==> src/rtl/config_reg_arbiter.sv <==
// Round-robin arbiter that shares the single-port config_reg (8 x 16-bit) between N_REQ
// requesters. It grants one request at a time, drives the config_reg address/write/data
// ports, captures read data after RD_LATENCY cycles and returns a one-cycle ack pulse.
// Optional build macro CFG_WRITE_VERIFY_EN: every write is read back after RD_LATENCY cycles
// and a mismatch sets the sticky verify_err flag; without it verify_err is tied low.
module config_reg_arbiter #(
  parameter int unsigned N_REQ      = 2,
  parameter int unsigned RD_LATENCY = 1
) (
  input  logic                  clk,
  input  logic                  reset,
  input  logic [N_REQ-1:0]      req,
  input  logic [N_REQ-1:0]      req_we,
  input  logic [3*N_REQ-1:0]    req_addr,
  input  logic [16*N_REQ-1:0]   req_wdata,
  output logic [N_REQ-1:0]      ack,
  output logic [15:0]           rdata,
  output logic                  busy,
  output logic [2:0]            cfg_address,
  output logic                  cfg_write,
  output logic [15:0]           cfg_data_in,
  input  logic [15:0]           cfg_data_out,
  output logic                  verify_err
);

  localparam int unsigned IdxW  = (N_REQ > 1) ? $clog2(N_REQ) : 1;
  localparam int unsigned IdxW1 = IdxW + 1;
  localparam logic [IdxW-1:0] LastIdx  = IdxW'(N_REQ - 1);
  localparam logic [1:0]      WaitLast = 2'(RD_LATENCY - 1);

  typedef enum logic [2:0] {
    StIdle,
    StIssue,
    StWait,
    StVerifyWait,
    StDone
  } state_e;

  state_e            state_q;
  logic [IdxW-1:0]   rr_q;
  logic [IdxW-1:0]   grant_q;
  logic [1:0]        wait_cnt_q;
  logic [N_REQ-1:0]  ack_q;
  logic [15:0]       rdata_q;
  logic              busy_q;
  logic [2:0]        cfg_address_q;
  logic              cfg_write_q;
  logic [15:0]       cfg_data_in_q;

  logic [2:0]        addr_arr  [N_REQ];
  logic [15:0]       wdata_arr [N_REQ];
  logic              pick_valid;
  logic [IdxW-1:0]   pick_idx;
  logic [IdxW:0]     scan_idx;
  logic [N_REQ-1:0]  grant_onehot;
  logic [IdxW-1:0]   rr_next;

  // Unpack the flat per-requester address and data buses.
  always_comb begin
    for (int i = 0; i < N_REQ; i++) begin
      addr_arr[i]  = req_addr[3*i +: 3];
      wdata_arr[i] = req_wdata[16*i +: 16];
    end
  end

  // Pick the first active request at or above the rr pointer, wrapping at N_REQ-1.
  // Scanning downwards lets the closest candidate to the pointer win.
  always_comb begin
    pick_valid = 1'b0;
    pick_idx   = '0;
    scan_idx   = '0;
    for (int i = int'(N_REQ) - 1; i >= 0; i--) begin
      scan_idx = {1'b0, rr_q} + IdxW1'(i);
      if (scan_idx >= IdxW1'(N_REQ)) begin
        scan_idx = scan_idx - IdxW1'(N_REQ);
      end
      if (req[scan_idx[IdxW-1:0]]) begin
        pick_valid = 1'b1;
        pick_idx   = scan_idx[IdxW-1:0];
      end
    end
  end

  assign grant_onehot = N_REQ'(1) << grant_q;
  assign rr_next      = (grant_q == LastIdx) ? '0 : grant_q + IdxW'(1);

`ifdef CFG_WRITE_VERIFY_EN
  logic verify_err_q;
`endif

  // Transfer sequencer; all outputs are registered alongside the state.
  always_ff @(posedge clk) begin
    if (reset) begin
      state_q       <= StIdle;
      rr_q          <= '0;
      grant_q       <= '0;
      wait_cnt_q    <= '0;
      ack_q         <= '0;
      rdata_q       <= '0;
      busy_q        <= 1'b0;
      cfg_address_q <= '0;
      cfg_write_q   <= 1'b0;
      cfg_data_in_q <= '0;
`ifdef CFG_WRITE_VERIFY_EN
      verify_err_q  <= 1'b0;
`endif
    end else begin
      case (state_q)
        StIdle: begin
          if (pick_valid) begin
            grant_q       <= pick_idx;
            cfg_address_q <= addr_arr[pick_idx];
            cfg_write_q   <= req_we[pick_idx];
            cfg_data_in_q <= wdata_arr[pick_idx];
            busy_q        <= 1'b1;
            state_q       <= StIssue;
          end
        end
        StIssue: begin
          // cfg_write_q still holds the latched direction of this transfer.
          cfg_write_q <= 1'b0;
          wait_cnt_q  <= '0;
          if (cfg_write_q) begin
`ifdef CFG_WRITE_VERIFY_EN
            state_q <= StVerifyWait;
`else
            ack_q   <= grant_onehot;
            state_q <= StDone;
`endif
          end else begin
            state_q <= StWait;
          end
        end
        StWait: begin
          if (wait_cnt_q == WaitLast) begin
            rdata_q <= cfg_data_out;
            ack_q   <= grant_onehot;
            state_q <= StDone;
          end else begin
            wait_cnt_q <= wait_cnt_q + 2'd1;
          end
        end
`ifdef CFG_WRITE_VERIFY_EN
        StVerifyWait: begin
          if (wait_cnt_q == WaitLast) begin
            if (cfg_data_out != cfg_data_in_q) begin
              verify_err_q <= 1'b1;
            end
            ack_q   <= grant_onehot;
            state_q <= StDone;
          end else begin
            wait_cnt_q <= wait_cnt_q + 2'd1;
          end
        end
`endif
        StDone: begin
          ack_q   <= '0;
          busy_q  <= 1'b0;
          rr_q    <= rr_next;
          state_q <= StIdle;
        end
        default: begin
          ack_q       <= '0;
          busy_q      <= 1'b0;
          cfg_write_q <= 1'b0;
          state_q     <= StIdle;
        end
      endcase
    end
  end

  assign ack         = ack_q;
  assign rdata       = rdata_q;
  assign busy        = busy_q;
  assign cfg_address = cfg_address_q;
  assign cfg_write   = cfg_write_q;
  assign cfg_data_in = cfg_data_in_q;
`ifdef CFG_WRITE_VERIFY_EN
  assign verify_err  = verify_err_q;
`else
  assign verify_err  = 1'b0;
`endif

endmodule

==> config.mk <==
export PLATFORM = asap7
export DESIGN_NAME = config_reg_arbiter
export DESIGN_NICKNAME = d
export VERILOG_FILES = /design/src/rtl/config_reg_arbiter.sv
export SDC_FILE = /design/constraint.sdc
export NUM_CORES = 1
export LEC_CHECK = 0
export ABC_AREA = 1
export CELL_PAD_IN_SITES_DETAIL_PLACEMENT = 1
export CELL_PAD_IN_SITES_GLOBAL_PLACEMENT = 2
export CORE_UTILIZATION = 23
export CORNER = TC
export DETAILED_ROUTE_END_ITERATION = 16
export DONT_BUFFER_PORTS = 1
export PLACE_DENSITY_LB_ADDON = 0.1
export SLEW_MARGIN = 20
export SYNTH_ARGS = -nofsm -noshare
export SYNTH_HDL_FRONTEND = slang
export SYNTH_SLANG_ARGS = --single-unit
==> constraint.sdc <==
# times in ps, capacitances in fF
create_clock -name clk -period 180 [get_ports clk]
set_input_delay 0 -clock clk [delete_from_list [all_inputs] [get_ports clk]]
set_output_delay 0 -clock clk [all_outputs]
set_load 0.5 [all_outputs]
==> asap7_excerpts/config.mk <==
# Excerpt of asap7/config.mk
# A value set with ?= is a default, which the design's own settings replace.
export DONT_USE_CELLS          = *x1p*_ASAP7* *xp*_ASAP7*
export DONT_USE_CELLS          += SDF* ICG*
export IO_PLACER_H             ?= M4
export IO_PLACER_V             ?= M5
export PLACE_DENSITY ?= 0.60
export MIN_ROUTING_LAYER       ?= M2
export MIN_CLK_ROUTING_LAYER   ?= M4
export MAX_ROUTING_LAYER       ?= M7
==> asap7_excerpts/tech.lef <==
# Excerpt of asap7/lef/asap7_tech_1x_201209.lef
LAYER M1
  TYPE ROUTING ;
  DIRECTION VERTICAL ;
  PITCH 0.036 ;
  WIDTH 0.018 ;
END M1
LAYER M2
  TYPE ROUTING ;
  DIRECTION HORIZONTAL ;
  WIDTH 0.018 ;
  PITCH 0.045 0.036 ;
END M2
LAYER M3
  TYPE ROUTING ;
  DIRECTION VERTICAL ;
  PITCH 0.036 ;
  WIDTH 0.018 ;
END M3
LAYER M4
  TYPE ROUTING ;
  DIRECTION HORIZONTAL ;
  PITCH 0.048 ;
  WIDTH 0.024 ;
END M4
LAYER M5
  TYPE ROUTING ;
  DIRECTION VERTICAL ;
  PITCH 0.048 ;
  WIDTH 0.024 ;
END M5
LAYER M6
  TYPE ROUTING ;
  DIRECTION HORIZONTAL ;
  PITCH 0.064 ;
  WIDTH 0.032 ;
END M6
LAYER M7
  TYPE ROUTING ;
  DIRECTION VERTICAL ;
  PITCH 0.064 ;
  WIDTH 0.032 ;
  TYPE ROUTING ;
  DIRECTION VERTICAL ;
END M7
# Excerpt of asap7/lef/asap7sc7p5t_28_R_1x_220121a.lef
SITE asap7sc7p5t
  CLASS CORE ;
  SIZE 0.054 BY 0.270 ;
END asap7sc7p5t
==> asap7_excerpts/setRC.tcl <==
# Excerpt of asap7/setRC.tcl
# Resistance in kohm and capacitance in fF, per um of wire. Final timing uses extracted values instead.
set_layer_rc -layer M2 -resistance 4.62311E-02 -capacitance 1.84542E-01
set_layer_rc -layer M3 -resistance 3.63251E-02 -capacitance 1.53955E-01
set_layer_rc -layer M4 -resistance 2.03083E-02 -capacitance 1.89434E-01
set_layer_rc -layer M5 -resistance 1.93005E-02 -capacitance 1.71593E-01
set_layer_rc -layer M6 -resistance 1.18619E-02 -capacitance 1.76146E-01
set_layer_rc -layer M7 -resistance 1.25311E-02 -capacitance 1.47030E-01
set_wire_rc -signal -resistance 3.23151E-02 -capacitance 1.73323E-01
set_wire_rc -clock -resistance 5.13971E-02 -capacitance 1.44549E-01
==> asap7_excerpts/cells.lib <==
/* Parts of the Liberty data used for synthesis and timing (excerpt, values as in the source). It
   holds, for a selection of cell families, the type with the most total area after synthesis of the
   first run. It also covers part of the worst setup path after synthesis of the first run. Delay
   tables are given for some arcs of that path, cut to the rows and columns near its slews and
   loads. Units and nominal conditions, the same in each file, are given once. Everything else is
   left out. */
/* asap7/lib/NLDM/asap7sc7p5t_AO_RVT_TT_nldm_211120.lib.gz */
library (asap7sc7p5t_AO_RVT_TT_nldm_211120) {
  delay_model : table_lookup;
  capacitive_load_unit (1,ff);
  leakage_power_unit : "1pW";
  time_unit : "1ps";
  voltage_unit : "1V";
  nom_temperature : 25;
  nom_voltage : 0.7;
  operating_conditions (PVT_0P7V_25C) {
    process : 1;
    temperature : 25;
    voltage : 0.7;
  }
  cell (AOI21x1_ASAP7_75t_R) {
    area : 0.11664;
    leakage_power () {
      value : 126.959;
    }
    pin (Y) {
      direction : output;
      function : "(!A1 * !B) + (!A2 * !B)";
    }
    pin (A1) {
      direction : input;
      capacitance : 1.11252;
    }
    pin (A2) {
      direction : input;
      capacitance : 0.963289;
    }
    pin (B) {
      direction : input;
      capacitance : 1.13437;
    }
  }
}
/* asap7/lib/NLDM/asap7sc7p5t_INVBUF_RVT_TT_nldm_220122.lib.gz */
library (asap7sc7p5t_INVBUF_RVT_TT_nldm_211120) {
  lu_table_template (delay_template_7x7_x1) {
    variable_1 : input_net_transition;
    variable_2 : total_output_net_capacitance;
  }
  cell (BUFx2_ASAP7_75t_R) {
    area : 0.0729;
    pin (Y) {
      direction : output;
      function : "A";
      timing () {
        related_pin : "A";
        timing_sense : positive_unate;
        timing_type : combinational;
        cell_rise (delay_template_7x7_x1) {
          index_1 ("20, 40, 80");
          index_2 ("5.76, 11.52");
          values ( \
            "31.5351, 43.0399", \
            "37.1229, 48.6769", \
            "44.615, 56.2311" \
          );
        }
      }
    }
    pin (A) {
      direction : input;
      capacitance : 0.534279;
    }
  }
  cell (INVx1_ASAP7_75t_R) {
    area : 0.04374;
    leakage_power () {
      value : 51.1588;
    }
    pin (Y) {
      direction : output;
      function : "!A";
    }
    pin (A) {
      direction : input;
      capacitance : 0.619928;
    }
  }
  cell (INVx2_ASAP7_75t_R) {
    area : 0.05832;
    pin (Y) {
      direction : output;
      function : "!A";
      timing () {
        related_pin : "A";
        timing_sense : negative_unate;
        timing_type : combinational;
        cell_rise (delay_template_7x7_x1) {
          index_1 ("10, 20");
          index_2 ("2.88, 5.76");
          values ( \
            "11.1874, 16.9408", \
            "14.8192, 20.7805" \
          );
        }
      }
    }
    pin (A) {
      direction : input;
      capacitance : 1.19281;
    }
  }
}
/* asap7/lib/NLDM/asap7sc7p5t_OA_RVT_TT_nldm_211120.lib.gz */
library (asap7sc7p5t_OA_RVT_TT_nldm_211120) {
  lu_table_template (delay_template_7x7_x1) {
    variable_1 : input_net_transition;
    variable_2 : total_output_net_capacitance;
  }
  cell (OA21x2_ASAP7_75t_R) {
    area : 0.10206;
    leakage_power () {
      value : 177.822;
    }
    pin (Y) {
      direction : output;
      function : "(A1 * B) + (A2 * B)";
      timing () {
        related_pin : "A1";
        timing_sense : positive_unate;
        timing_type : combinational;
        cell_rise (delay_template_7x7_x1) {
          index_1 ("5, 10, 20");
          index_2 ("1.44, 2.88, 5.76");
          values ( \
            "21.0349, 24.7127, 31.0961", \
            "22.5516, 26.2269, 32.6024", \
            "25.8528, 29.4723, 35.859" \
          );
        }
      }
      timing () {
        related_pin : "A2";
        timing_sense : positive_unate;
        timing_type : combinational;
        cell_rise (delay_template_7x7_x1) {
          index_1 ("10, 20, 40, 80");
          index_2 ("1.44, 2.88");
          values ( \
            "21.9589, 25.6327", \
            "25.0815, 28.7889", \
            "30.4579, 34.2161", \
            "37.5219, 41.3087" \
          );
        }
      }
    }
    pin (A1) {
      direction : input;
      capacitance : 0.554684;
    }
    pin (A2) {
      direction : input;
      capacitance : 0.584891;
    }
    pin (B) {
      direction : input;
      capacitance : 0.572654;
    }
  }
}
/* asap7/lib/NLDM/asap7sc7p5t_SEQ_RVT_TT_nldm_220123.lib */
library (asap7sc7p5t_SEQ_RVT_TT_nldm_220123) {
  lu_table_template (delay_template_7x7) {
    variable_1 : input_net_transition;
    variable_2 : total_output_net_capacitance;
  }
  cell (DFFHQNx1_ASAP7_75t_R) {
    area : 0.2916;
    leakage_power () {
      value : 229.737;
    }
    pin (QN) {
      direction : output;
      function : "IQN";
      timing () {
        related_pin : "CLK";
        timing_sense : non_unate;
        timing_type : rising_edge;
        cell_fall (delay_template_7x7) {
          index_1 ("5, 10");
          index_2 ("2.88, 5.76");
          values ( \
            "58.9449, 71.3712", \
            "60.6831, 73.1098" \
          );
        }
      }
    }
    pin (CLK) {
      direction : input;
      capacitance : 0.474736;
    }
    pin (D) {
      direction : input;
      capacitance : 0.558822;
    }
    ff (IQN,IQNN) {
      clocked_on : "CLK";
      next_state : "!D";
    }
  }
}
/* asap7/lib/NLDM/asap7sc7p5t_SIMPLE_RVT_TT_nldm_211120.lib.gz */
library (asap7sc7p5t_SIMPLE_RVT_TT_nldm_211120) {
  lu_table_template (delay_template_7x7_x1) {
    variable_1 : input_net_transition;
    variable_2 : total_output_net_capacitance;
  }
  cell (AND2x4_ASAP7_75t_R) {
    area : 0.1458;
    pin (Y) {
      direction : output;
      function : "(A * B)";
      timing () {
        related_pin : "A";
        timing_sense : positive_unate;
        timing_type : combinational;
        cell_fall (delay_template_7x7_x1) {
          index_1 ("20, 40");
          index_2 ("5.76, 11.52, 23.04");
          values ( \
            "27.8549, 33.1097, 42.8362", \
            "34.5488, 39.899, 49.642" \
          );
        }
      }
    }
    pin (A) {
      direction : input;
      capacitance : 1.02282;
    }
    pin (B) {
      direction : input;
      capacitance : 0.986417;
    }
  }
  cell (AND3x1_ASAP7_75t_R) {
    area : 0.08748;
    leakage_power () {
      value : 100.76;
    }
    pin (Y) {
      direction : output;
      function : "(A * B * C)";
    }
    pin (A) {
      direction : input;
      capacitance : 0.589755;
    }
    pin (B) {
      direction : input;
      capacitance : 0.553015;
    }
    pin (C) {
      direction : input;
      capacitance : 0.55229;
    }
  }
}
# After elaboration in Yosys (flattened, before gate mapping)
# Cells that the tools add are included.
[op_classes]
add_sub_neg = 5
order_cmp = 6
n_eq_ne = 7
shifts = 1
muxes = 32
bitwise_logic = 4
reduce_logical = 12
[op_table]
columns = ["cell", "n"]
rows = [
  ["$mux W16", 3],
  ["$mux W3", 6],
  ["$mux W1", 15],
  ["$reduce_and A2 Y1", 6],
  ["$pmux W3 S3", 1],
  ["$ne A2 B2 Y1 const B", 4],
  ["$lt A1 B2 Y1 const B", 3],
  ["$mux W2", 3],
  ["$pmux W2 S3", 1],
  ["$ge A2 B2 Y1 const B", 2],
  ["$pmux W1 S2", 2],
  ["$pmux W2 S2", 1],
  ["$reduce_or A2 Y1", 2],
  ["$eq A3 B1 Y1 const B", 1],
  ["$eq A3 B2 Y1 const B", 1],
  ["$eq A3 B3 Y1 const B", 1],
  ["$logic_not A3 Y1", 1],
  ["$not A1 Y1", 3],
  ["$reduce_and A3 Y1", 1],
  ["$add A1 B1 Y2 const B", 1],
  ["$add A2 B1 Y2 const B", 1],
  ["$ge A1 B2 Y1 const B", 1],
  ["$logic_not A2 Y1", 1],
  ["$not A1 Y2", 1],
  ["4 further kinds", 5],
]
[totals]
register_bits = 46
input_bits = 60
elab_cells = 77

# Logic depth before layout (Yosys ltp)
# Gate-level depths: netlist of the first run.
[logic_depth]
depth_word = 11
mapped_depth = 7

# Least setup slack after synthesis of the first run
# No wires, ideal clock.
[synth_timing]
path_kind = "register to register"
start = "reg wait_cnt_q[0]"
end = "reg rdata_q[10] (netlist: rdata[10])"
setup_time_ps = 18.0
t_arrival_ps = 188.7
t_required_ps = 162.0
path_slack_ps = -26.7
path_stages_with_launch = 6
path_buffers = 1
synth_period_minus_slack_ps = 206.7
cell_sequence = "DFFHQNx1 AND2x4 INVx2 BUFx2 OA21x2 OA21x2"
[synth_via]
elab_chain_len = 2
[synth_rtl]
columns = ["item", "line", "source"]
rows = [
  ["start, declared", "42", "logic [1:0] wait_cnt_q;"],
  ["start signal, assigned", "140", "wait_cnt_q <= wait_cnt_q + 2'd1;"],
  ["$logic_not A2 Y1", "135", "if (wait_cnt_q == WaitLast) begin"],
  ["$reduce_and A2 Y1 (no source line)", "n/a", ""],
  ["end signal, assigned", "136", "rdata_q <= cfg_data_out;"],
  ["end, declared", "44", "logic [15:0] rdata_q;"],
]
# Every way passes these cells.
# A chain may end at the register's enable or synchronous reset.

# Worst setup path in the final report of the first run
[layout_timing]
start = "reg state_q[0]"
end = "reg grant_q"
[layout_via]
elab_chain_len = 2
[layout_rtl]
columns = ["item", "line", "source"]
rows = [
  ["start, declared", "39", "state_e state_q;"],
  ["start signal, assigned", "94", "state_q <= StIdle;"],
  ["start signal, assigned", "116", "state_q <= StIssue;"],
  ["start signal, assigned", "128", "state_q <= StDone;"],
  ["$logic_not A3 Y1", "108", "case (state_q)"],
  ["$reduce_and A2 Y1 (no source line)", "n/a", ""],
  ["end signal, assigned", "111", "grant_q <= pick_idx;"],
  ["end, declared", "41", "logic [IdxW-1:0] grant_q;"],
]
# Every way passes these cells.

# Cells and area after synthesis of the first run, for the excerpt's cell types
[synth_cell_usage]
columns = ["cell", "n", "area_um2"]
rows = [
  ["DFFHQNx1", 46, 13.414],
  ["AOI21x1", 49, 5.715],
  ["OA21x2", 35, 3.572],
  ["AND3x1", 35, 3.062],
  ["INVx1", 67, 2.931],
  ["BUFx2", 18, 1.312],
  ["AND2x4", 1, 0.146],
  ["INVx2", 1, 0.058],
  ["types not in the excerpt (16)", 84, 9.244],
  ["all cells", 336, 39.453],
]

# Worst setup path after synthesis of the first run, arc by arc
# No wires, ideal clock.
[synth_launch]
path_kind = "register to register"
launch_clk_at_ps = 0.0
[synth_path_arcs]
columns = ["cell", "arc", "edge_in_out", "input_transition_ps", "fanout", "output_load_fF", "cell_delay_ps"]
rows = [
  ["DFFHQNx1", "CLK->QN", "rise->fall", 0.0, 4, 3.17, 58.5],
  ["AND2x4", "A->Y", "fall->fall", 36.8, 10, 6.46, 34.1],
  ["INVx2", "A->Y", "fall->rise", 16.2, 8, 5.03, 17.8],
  ["BUFx2", "A->Y", "rise->rise", 24.9, 10, 5.84, 33.1],
  ["OA21x2", "A2->Y", "rise->rise", 29.4, 1, 0.55, 25.3],
  ["OA21x2", "A1->Y", "rise->rise", 8.8, 1, 0.56, 19.9],
]
[synth_path_end]
t_arrival_ps = 188.7
t_required_ps = 162.0
path_slack_ps = -26.7

==> reports/results.tsv, run 1 <==
stage	metric	value	unit
outcome	status	finished, violations left	
outcome	violations	hold timing, setup timing	
routing	drc_errors	0	
clock_tree	cts_tree	done	
timing	fin_ws	-23.4	ps
routing	wire_per_inst	2.02	µm
clock_tree	clock-sinks	46	
final_layout	layout-drive-gt1-share	39.4	%
clock_tree	clockBufferDepth	2	
clock_tree	clk_latency	59	ps
power	leakagePower	49.3	nW
setup_path	cp-start-kind	flip-flop	
final_layout	fin_util	30.5	%
logic_synthesis	yosysWarnings	1	
routing	vias_per_cell	5.87	
logic_synthesis	synth_ff_type	DFFHQNx1	
die	io_pins	100	
routing	wl_m3	495	µm
die	fp.dieH	15.1	µm
final_layout	final_nets	481	
routing	antenna_left	0	
logic_synthesis	synth-seq-cells	46	
timing	grt_setup_unrepaired	yes	
power	cellPowerDensity	14800	mW/mm²
timing	period_minus_slack	203	ps
timing	tightestPinTransition	44.5	ps
clock_tree	clk_pin_slew	28	ps
routing	wl_m2	389	µm
timing	slew_viol_final	0	
die	initial_core_util	23.3	%
logic_synthesis	synthDistinctLibCells	24	
routing	wirelength	1.05	mm
logic_synthesis	synth_fp_nets	396	
timing	setup_viol	46	
logic_synthesis	syn_area	39.5	µm²
setup_path	end_kind	flip-flop	
global_routing	grt_usage	5.85	%
setup_path	r2r_cells	6	
clock_tree	postCtsHoldBufs	51	
die	die-width	15.1	µm
final_layout	final_cell_mix	INVx1 (64), BUFx2 (51), AOI21x1 (49), DFFHQNx1 (46)	
timing	max_freq	4920	MHz
routing	vias	3033	
setup_path	worstSetupPathType	flip-flop to flip-flop	
hold_path	hp-class	input port to flip-flop	
final_layout	fill_cells	937	
die	design.core.area	169	µm²
placed_design	hpwlAfterDp	701	µm
flow_run	cap_violations	0	
logic_synthesis	async_flop_share	0	%
die	placementRows	48	
logic_synthesis	synth_cells	336	
global_routing	overflow	0	
clock_tree	cts_made_buffers	5	
logic_synthesis	seq_area_frac_synth	34.0	%
routing	drtPass1Iterations	2	
routing	routed-wl-m4	102	µm
timing	slew-limit-headroom	86.1	%
timing	holdWs	-66.9	ps
placed_design	routabilityCongestion	0.511	
global_routing	grt_pass1_wl	1.66	mm
placed_design	port-buffer-count	0	
global_routing	grt_max_degree	43	
final_layout	syn2layout_area_growth	31.1	%
timing	skew	3.70	ps
hold_path	whs_path_depth	1	
placed_design	post-place-ws	-43.0	ps
logic_synthesis	syn_area_per_cell	0.117	µm²
setup_path	cp_max_fo	5	
setup_path	crit_required	228	ps
power	ir_worst_vdd	0.00322	V
die	fp.dieArea	228	µm²
final_layout	antenna-diode-count	0	
timing	hold_viol_final	28	
timing	finalCritPeriodShare	113	%
clock_tree	cts_root_buf	BUFx4	
clock_tree	cts_max_level	2	
global_routing	grt_pass1_vias	3276	
final_layout	layout_commonest_cell	INVx1	
setup_path	cp.arrival	252	ps
routing	drt_iter0_drc	27	
Yosys cell counts, drive strengths merged (4+ instances only):
cell type,count,area (µm²)
AOI21,49,5.72
BUF,27,2.45
AO21,20,1.75
INV,69,3.08
OR3,4,0.350
NOR2,7,0.729
OAI21,23,2.68
OA21,35,3.57
DFFHQN,46,13.4
NAND2,9,0.846
AND3,35,3.06
NAND3,6,1.09
per-layer routing:
metal	up-vias	track usage [%]
M1	1252	-
M2	1596	11.4
M3	131	11.9
M4	52	3.08
M5	2	2.22
M6	0	0
M7	-	0
final cells by class:
cell class,count,area [µm²],area share [%]
sequential,46,13.4,25.9
multi-input combinational,195,21.5,41.6
timing repair inverter,2,0.190,0.366
timing repair buffer,101,9.90,19.1
inverter,69,3.16,6.12
tap,96,2.80,5.41
clock inverter,1,0.0729,0.141
clock buffer,6,0.627,1.21
tie,1,0.0437,0.0846
worst max-delay path, cell delays in order (launching register included):
cell and delay [ps]:
DFFHQNx1 57, BUFx6f 26, NAND3x2 24, NOR2x2 23, BUFx6f 25, AOI21x1 12
OA21x2 23
registers in the layout, summed over array words and instances, names as in the netlist:
name	count
ack	2
cfg_address	3
grant_q	1
cfg_data_in	16
state_q	3
rr_q	1
wait_cnt_q	2
busy	1
cfg_write	1
rdata	16
through the flow:
step	std cells	hold WS [ps]	power [mW]	area, µm²	setup TNS [ps]
global placement	441	2.92	0.551	43.7	-1213
global route	517	-70.3	0.801	51.7	-1061
detailed placement	441	2.90	0.550	43.7	-1274
CTS	517	-66.5	0.775	51.5	-774
floorplan	336	22.8	0.526	39.7	-735
finish	517	-66.9	0.766	51.7	-713
what timing repair did:
action                                  4_1_cts  5_1_grt
endpoints found under the setup margin       46       46
pin swaps                                    39       24
setup buffers                                11        1
gates resized for setup                      29       10
hold endpoints to repair                     44       28
gates cloned                                  7        1
where the power goes:
part,internal (mW),switching (mW)
Clock,0.0632,0.103
Combinational,0.126,0.128
Sequential,0.334,0.0110
cells by family (layout without fill, tap and decap cells):
group / Yosys count / count (layout) / synth area share (%)
flops: 46 / 46 / 34.0
compound gates: 128 / 128 / 35.1
buf+inv: 96 / 179 / 14.0
other cells: 1 / 1 / 0.111
simple gates: 65 / 67 / 16.8
final timing paths:
kind | from | to | slack (ps)
setup / recovery | state_q[0]$_SDFFE_PP0P_ | grant_q$_SDFFE_PP0P_ | -23
hold / removal | reset | wait_cnt_q[1]$_SDFFE_PP0P_ | -67
setup reg to reg | state_q[0]$_SDFFE_PP0P_ | grant_q$_SDFFE_PP0P_ | -23
hold reg to reg | ack[0]$_SDFFE_PP0P_ | ack[0]$_SDFFE_PP0P_ | 64
No activity file was read; power rests on OpenSTA's default activity.
==> run 2: changes to the inputs <==
--- a/config.mk
+++ b/config.mk
@@ -13,6 +13,7 @@
 export DETAILED_ROUTE_END_ITERATION = 16
 export DONT_BUFFER_PORTS = 1
 export PLACE_DENSITY_LB_ADDON = 0.1
+export SKIP_LAST_GASP = 1
 export SLEW_MARGIN = 20
 export SYNTH_ARGS = -nofsm -noshare
 export SYNTH_HDL_FRONTEND = slang
==> constraint.sdc (replaced) <==
# times in ps, capacitances in fF
create_clock -name clk -period 180 [get_ports clk]
set_input_delay 0 -clock clk [delete_from_list [all_inputs] [get_ports clk]]
set_output_delay 0 -clock clk [all_outputs]
set_load 5 [all_outputs]
==> run 2 against run 1 <==
  * The run still ends with hold timing, setup timing unresolved
  * Global-route usage down 0.22 points
  * Clock skew down 0.38 ps
  * Via count up 0.92%
  * Die area unchanged
  * Power up 6.3%
  * Critical path type unchanged
  * Setup slack worse by 5.0 ps
  * Non-clock buffer count up 13
  * Sequential cell count unchanged
  * Count of clock-buffer cells in the layout up 2
  * Register-to-register slack worse by 5 ps
==> reports/results.tsv, run 2 (synthesis gave the netlist of run 1 again) <==
stage	metric	value	unit
power	pwr-share-comb	33.5	%
routing	wire_per_inst	1.90	µm
timing	fin_ws	-28.5	ps
power	p_sw_share	33.6	%
routing	drtPass1Iterations	4	
global_routing	grt_usage	5.63	%
setup_path	end_kind	flip-flop	
power	power	0.815	mW
die	io_pins	100	
final_layout	stdcell_count	530	
power	seqPwrFrac	42.6	%
die	placementRows	48	
power	cellPowerDensity	15700	mW/mm²
final_layout	final_cell_mix	INVx1 (63), BUFx2 (50), AOI21x1 (49), BUFx3 (48), DFFHQNx1 (45)	
die	die-width	15.1	µm
routing	antenna_left	0	
timing	slew_viol_final	0	
timing	finalCritPeriodShare	116	%
final_layout	multiInputGateArea	20.8	µm²
placed_design	hpwlAfterDp	727	µm
final_layout	layout_commonest_cell	INVx1	
clock_tree	cts_tree	done	
flow_run	cap_violations	0	
setup_path	cp.arrival	256	ps
global_routing	grt_max_degree	43	
clock_tree	clockBufferDepth	2	
hold_path	hp-class	input port to flip-flop	
timing	max_freq	4800	MHz
routing	drc_errors	0	
placed_design	port-buffer-count	0	
die	initial_core_util	23.3	%
die	fp.dieArea	228	µm²
power	ir_worst_vdd	0.00427	V
final_layout	final_nets	493	
timing	grt_setup_unrepaired	yes	
routing	wirelength	1.01	mm
outcome	violations	hold timing, setup timing	
power	p_int	0.541	mW
clock_tree	clock-sinks	46	
clock_tree	cts_root_buf	BUFx4	
power	p_sw	0.273	mW
placed_design	routabilityCongestion	0.522	
power	leakagePower	50.4	nW
global_routing	grt_pass1_wl	1.62	mm
timing	holdWs	-69.6	ps
global_routing	overflow	0	
timing	skew	3.32	ps
timing	slew-limit-headroom	83.4	%
global_routing	grt_pass1_vias	3200	
routing	vias_per_cell	5.78	
clock_tree	clk_pin_slew	28	ps
final_layout	final_cell_area	51.7	µm²
placed_design	dp_cells	461	
setup_path	crit_required	228	ps
routing	vias	3061	
die	fp.dieH	15.1	µm
outcome	status	finished, violations left	
final_layout	syn2layout_area_growth	31.2	%
setup_path	cp-start-kind	flip-flop	
clock_tree	cts_made_buffers	5	
timing	tightestPinTransition	53.3	ps
placed_design	placed_cell_area	45.4	µm²
setup_path	cp_max_fo	7	
power	clockPowerShare	23.9	%
clock_tree	cts_max_level	2	
timing	setup_viol	46	
timing	hold_viol_final	28	
timing	period_minus_slack	208	ps
final_layout	register_area	13.4	µm²
die	design.core.area	169	µm²
final_layout	fill_cells	961	
clock_tree	clk_latency	59	ps
routing	drt_iter0_drc	54	
timing	tns	-1092	ps
setup_path	worstSetupPathType	flip-flop to flip-flop	
final_layout	antenna-diode-count	0	
placed_design	post-place-ws	-32.5	ps
clock_tree	postCtsHoldBufs	49	
final_layout	layout-drive-gt1-share	40.8	%
run 2: layer usage:
metal  up-vias  global-route usage [%]  routed length [µm]
M7           -                       0                   0
M5           0                    2.49                  60
M3         131                    11.4                 480
M4          50                    2.86                  85
M6           0                       0                   0
M1        1278                       -                   -
M2        1602                    10.8                 382
run 2: power by group through the flow:
stage | clock, mW | sequential [mW] | combinational [mW]
finish | 0.195 | 0.347 | 0.273
CTS | 0.201 | 0.347 | 0.276
global route | 0.210 | 0.348 | 0.288
floorplan | 0 | 0.357 | 0.203
global placement | 0 | 0.360 | 0.232
detailed placement | 0 | 0.360 | 0.232
run 2: critical path, cell delays in order (launching register included):
cell,delay (ps)
DFFHQNx1,69
BUFx6f,29
NAND2x2,14
NOR2x2,19
BUFx6f,24
OR3x1,29
AOI21x1,13
run 2: final timing paths:
path	start	cells past startpoint	slack, ps	endpoint
hold / removal	reset	1	-70	cfg_data_in[0]$_SDFFE_PP0P_
setup reg to reg	state_q[2]$_SDFFE_PP0P_	6	-28	wait_cnt_q[1]$_SDFFE_PP0P_
setup / recovery	state_q[2]$_SDFFE_PP0P_	6	-28	wait_cnt_q[1]$_SDFFE_PP0P_
hold reg to reg	ack[0]$_SDFFE_PP0P_	3	64	ack[0]$_SDFFE_PP0P_
run 2: cell type report:
type,instances,area share [%]
multi-input combinational,193,40.2
sequential,46,26.0
timing repair buffer,114,19.8
inverter,69,6.23
tap,96,5.41
clock buffer,8,1.75
timing repair inverter,3,0.620
tie,1,0.0845
run 2: what timing repair did:
action | 4_1_cts | 5_1_grt
resized for setup | 22 | 0
endpoints found under the hold margin | 45 | 28
setup endpoints to repair | 46 | 46
gates cloned | 3 | 0
pin swaps | 6 | 10
setup buffers | 8 | 1
run 2: metrics by stage:
| step | util [%] | hold WS [ps] |
|---|---|---|
| after floorplan | - | 22.8 |
| after global placement | 26.8 | -1.22 |
| after detailed placement | 26.8 | -0.690 |
| after CTS | 30.5 | -71.4 |
| after global routing | 30.6 | -69.6 |
| final | 30.6 | -69.6 |
==> run 3: changes to the inputs <==
--- a/config.mk
+++ b/config.mk
@@ -5,7 +5,6 @@
 export SDC_FILE = /design/constraint.sdc
 export NUM_CORES = 1
 export LEC_CHECK = 0
-export ABC_AREA = 1
 export CELL_PAD_IN_SITES_DETAIL_PLACEMENT = 1
 export CELL_PAD_IN_SITES_GLOBAL_PLACEMENT = 2
 export CORE_UTILIZATION = 23
==> run 3 against run 2 <==
  * The run ends with setup timing unresolved
  * Sequential power up 6.3%
  * Sequential cell count unchanged
  * Setup slack worse by 13 ps
  * Final area grew 6.3%
  * Clock power increased by 42%
  * Register-to-register slack lost 13 ps
  * Maximum frequency decreased by 6.0%
  * First-iteration DRC count shrank 33%
  * Clock skew increased by 0.092 ps
  * Synthesized area shrank 14%
  * Routed wire length is 2.8% higher
  * Synthesized cell count down 25%
  * Largest cell class is now non-clock buffers
==> reports/results.tsv, run 3 <==
stage	metric	value	unit
outcome	status	finished, violations left	
outcome	violations	setup timing	
global_routing	overflow	0	
power	leakagePower	47.3	nW
flow_run	cap_violations	0	
placed_design	port-buffer-count	0	
timing	setup_viol	45	
global_routing	grt_pass1_vias	2809	
setup_path	slowest_stage	DFFHQNx1	
setup_path	cp_max_fo	32	
logic_synthesis	synth_comb_area_leader	compound AO/OA/AOI/OAI gates	
logic_synthesis	synth-seq-cells	46	
power	cellPowerDensity	17300	mW/mm²
routing	routed-wl-m4	90	µm
logic_synthesis	synth_fp_nets	312	
final_layout	antenna-diode-count	0	
logic_synthesis	seq_area_frac_synth	39.4	%
timing	holdWs	0.105	ps
placed_design	placed_cell_area	37.2	µm²
logic_synthesis	async_flop_share	0	%
clock_tree	clock-sinks	46	
setup_path	crit_chain	INVx3 > OR5x1 > BUFx10 > NAND2x1 > OA211x2	
routing	top_layer	M5	
logic_synthesis	synthDistinctLibCells	27	
timing	grt_setup_unrepaired	yes	
clock_tree	cts_tree	done	
timing	tns	-1356	ps
logic_synthesis	synth_common_cells	DFFHQNx1 (46), INVx1 (46), AOI211x1 (38), AND3x1 (26), NAND2x1 (23)	
power	power	0.954	mW
logic_synthesis	synth.top_cell.area_share	39.4	%
logic_synthesis	synthAdderAreaFrac	0	%
clock_tree	clk_pin_slew	29	ps
logic_synthesis	yosysWarnings	1	
final_layout	layout_commonest_cell	BUFx2	
setup_path	cp-start-kind	flip-flop	
setup_path	end_kind	flip-flop	
logic_synthesis	synth_xor_area_share	0.471	%
routing	drt_iter0_drc	36	
clock_tree	cts_max_level	2	
logic_synthesis	synth_ff_type	DFFHQNx1	
timing	finalCritPeriodShare	123	%
logic_synthesis	synth_compound_area_share	30.6	%
final_layout	fill_cells	911	
final_layout	final_nets	535	
power	ir_worst_vdd	0.00461	V
timing	slew-limit-headroom	60.4	%
setup_path	crit_required	230	ps
logic_synthesis	synth_cells	252	
final_layout	final_cell_area	55.0	µm²
logic_synthesis	syn_area	34.0	µm²
placed_design	hpwlAfterDp	575	µm
global_routing	grt_usage	5.46	%
clock_tree	clk_latency	60	ps
final_layout	layout-drive-gt1-share	60.1	%
die	die-width	14.2	µm
logic_synthesis	yosys-top-cells-area	DFFHQNx1 (39%), AOI211x1 (20%), AND3x1 (6.7%)	
setup_path	critPathMaxStageDelay	65	ps
routing	wl_m3	512	µm
timing	max_freq	4510	MHz
final_layout	syn2layout_area_growth	61.5	%
logic_synthesis	post_synth_and_or_nand_nor_area_fraction	16.8	%
logic_synthesis	syn_area_per_cell	0.135	µm²
die	initial_core_util	23.7	%
setup_path	worstSetupPathType	flip-flop to flip-flop	
clock_tree	clockBufferDepth	2	
hold_path	hp-class	input port to flip-flop	
global_routing	grt_max_degree	33	
routing	vias	3154	
global_routing	grt_pass1_wl	1.36	mm
final_layout	final_cell_mix	BUFx2 (201), DFFHQNx1 (46), INVx1 (45), AOI211x1 (38), AND3x1 (26)	
routing	vias_per_cell	5.59	
timing	tightestPinTransition	127	ps
final_layout	multiInputGateArea	16.5	µm²
clock_tree	cts_made_buffers	5	
die	design.core.area	144	µm²
routing	antenna_left	0	
routing	drc_errors	0	
final_layout	register_area	13.4	µm²
timing	period_minus_slack	222	ps
die	io_pins	100	
die	fp.dieH	14.2	µm
timing	skew	3.41	ps
final_layout	fin_util	38.3	%
timing	slew_viol_final	0	
routing	wirelength	1.04	mm
setup_path	cp.arrival	271	ps
placed_design	routabilityCongestion	0.539	
die	fp.dieArea	201	µm²
logic_synthesis	netlist.top_cell.by_area	DFFHQNx1	
die	placementRows	44	
routing	wire_per_inst	1.84	µm
clock_tree	cts_root_buf	BUFx4	
routing	drtPass1Iterations	3	
timing	hold_viol_final	0	
timing	fin_ws	-41.8	ps
routing	wl_m2	387	µm
-- run 3: changes by cell type after synthesis, sizes merged, moves of 14 or more --
cell / delta
OAI21: -21
OA211: +17
NAND2: +14
AOI21: -47
INV: -21
OA21: -27
AO21: -17
AOI211: +38
-- run 3: through the flow --
stage / instances / worst slack (ps)
2_1_floorplan: 252 / -48.7
3_3_place_gp: 343 / -39.2
5_1_grt: 564 / -48.7
4_1_cts: 461 / -36.6
6_report: 564 / -41.8
3_5_place_dp: 343 / -40.7
-- run 3: cell families (layout without fill, tap and decap cells) --
| kind of cell | Yosys count | in the layout |
|---|---|---|
| xor+xnor | 1 | 1 |
| compound gates | 72 | 72 |
| other cells | 1 | 1 |
| buf+inv | 70 | 294 |
| simple gates | 62 | 62 |
| flops | 46 | 46 |
-- run 3: per-layer routing --
layer | up-vias | global-route usage, %
M4 | 54 | 2.68
M7 | - | 0
M6 | 0 | 0
M1 | 1295 | -
M2 | 1638 | 11.1
M5 | 0 | 2.33
M3 | 167 | 10.6
-- run 3: power breakdown --
part | internal [mW] | switching [mW]
clock | 0.163 | 0.113
sequential | 0.347 | 0.0223
combinational | 0.146 | 0.162
-- run 3: final timing paths --
| check | end | depth (start not counted) | slack (ps) | start |
|---|---|---|---|---|
| max | rdata[9]$_SDFFE_PP0P_ | 5 | -42 | wait_cnt_q[1]$_SDFFE_PP0P_ |
| min | cfg_data_in[12]$_SDFFE_PP0P_ | 5 | 0.1 | req_wdata[12] |
| max reg2reg | rdata[9]$_SDFFE_PP0P_ | 5 | -42 | wait_cnt_q[1]$_SDFFE_PP0P_ |
| min reg2reg | cfg_address[1]$_SDFFE_PP0P_ | 1 | 58 | cfg_address[1]$_SDFFE_PP0P_ |
-- run 3: what timing repair did --
action / in CTS / in global routing
setup buffers: 8 / 3
gates resized for setup: 14 / 6
hold buffers: 101 / 100
pin swaps: 7 / 5
cloned: 2 / 0
setup endpoints to repair: 43 / 45
hold endpoints to repair: 46 / 24
-- run 3: worst max-delay path: cells and delay by family (launching register included) --
kind,cells,cell delay (ps)
simple gates,2,68
buf+inv,2,44
compound gates,1,28
flops,1,65
-- run 3: final cells by class --
type / instances / share of cell area, %
repair buffers: 238 / 34.2
tie cells: 1 / 0.0795
clock inverters: 1 / 0.133
flip-flops and latches: 46 / 24.4
inverters: 48 / 3.92
multi-input cells: 135 / 30.1
clock buffers: 7 / 2.52
well taps: 88 / 4.67
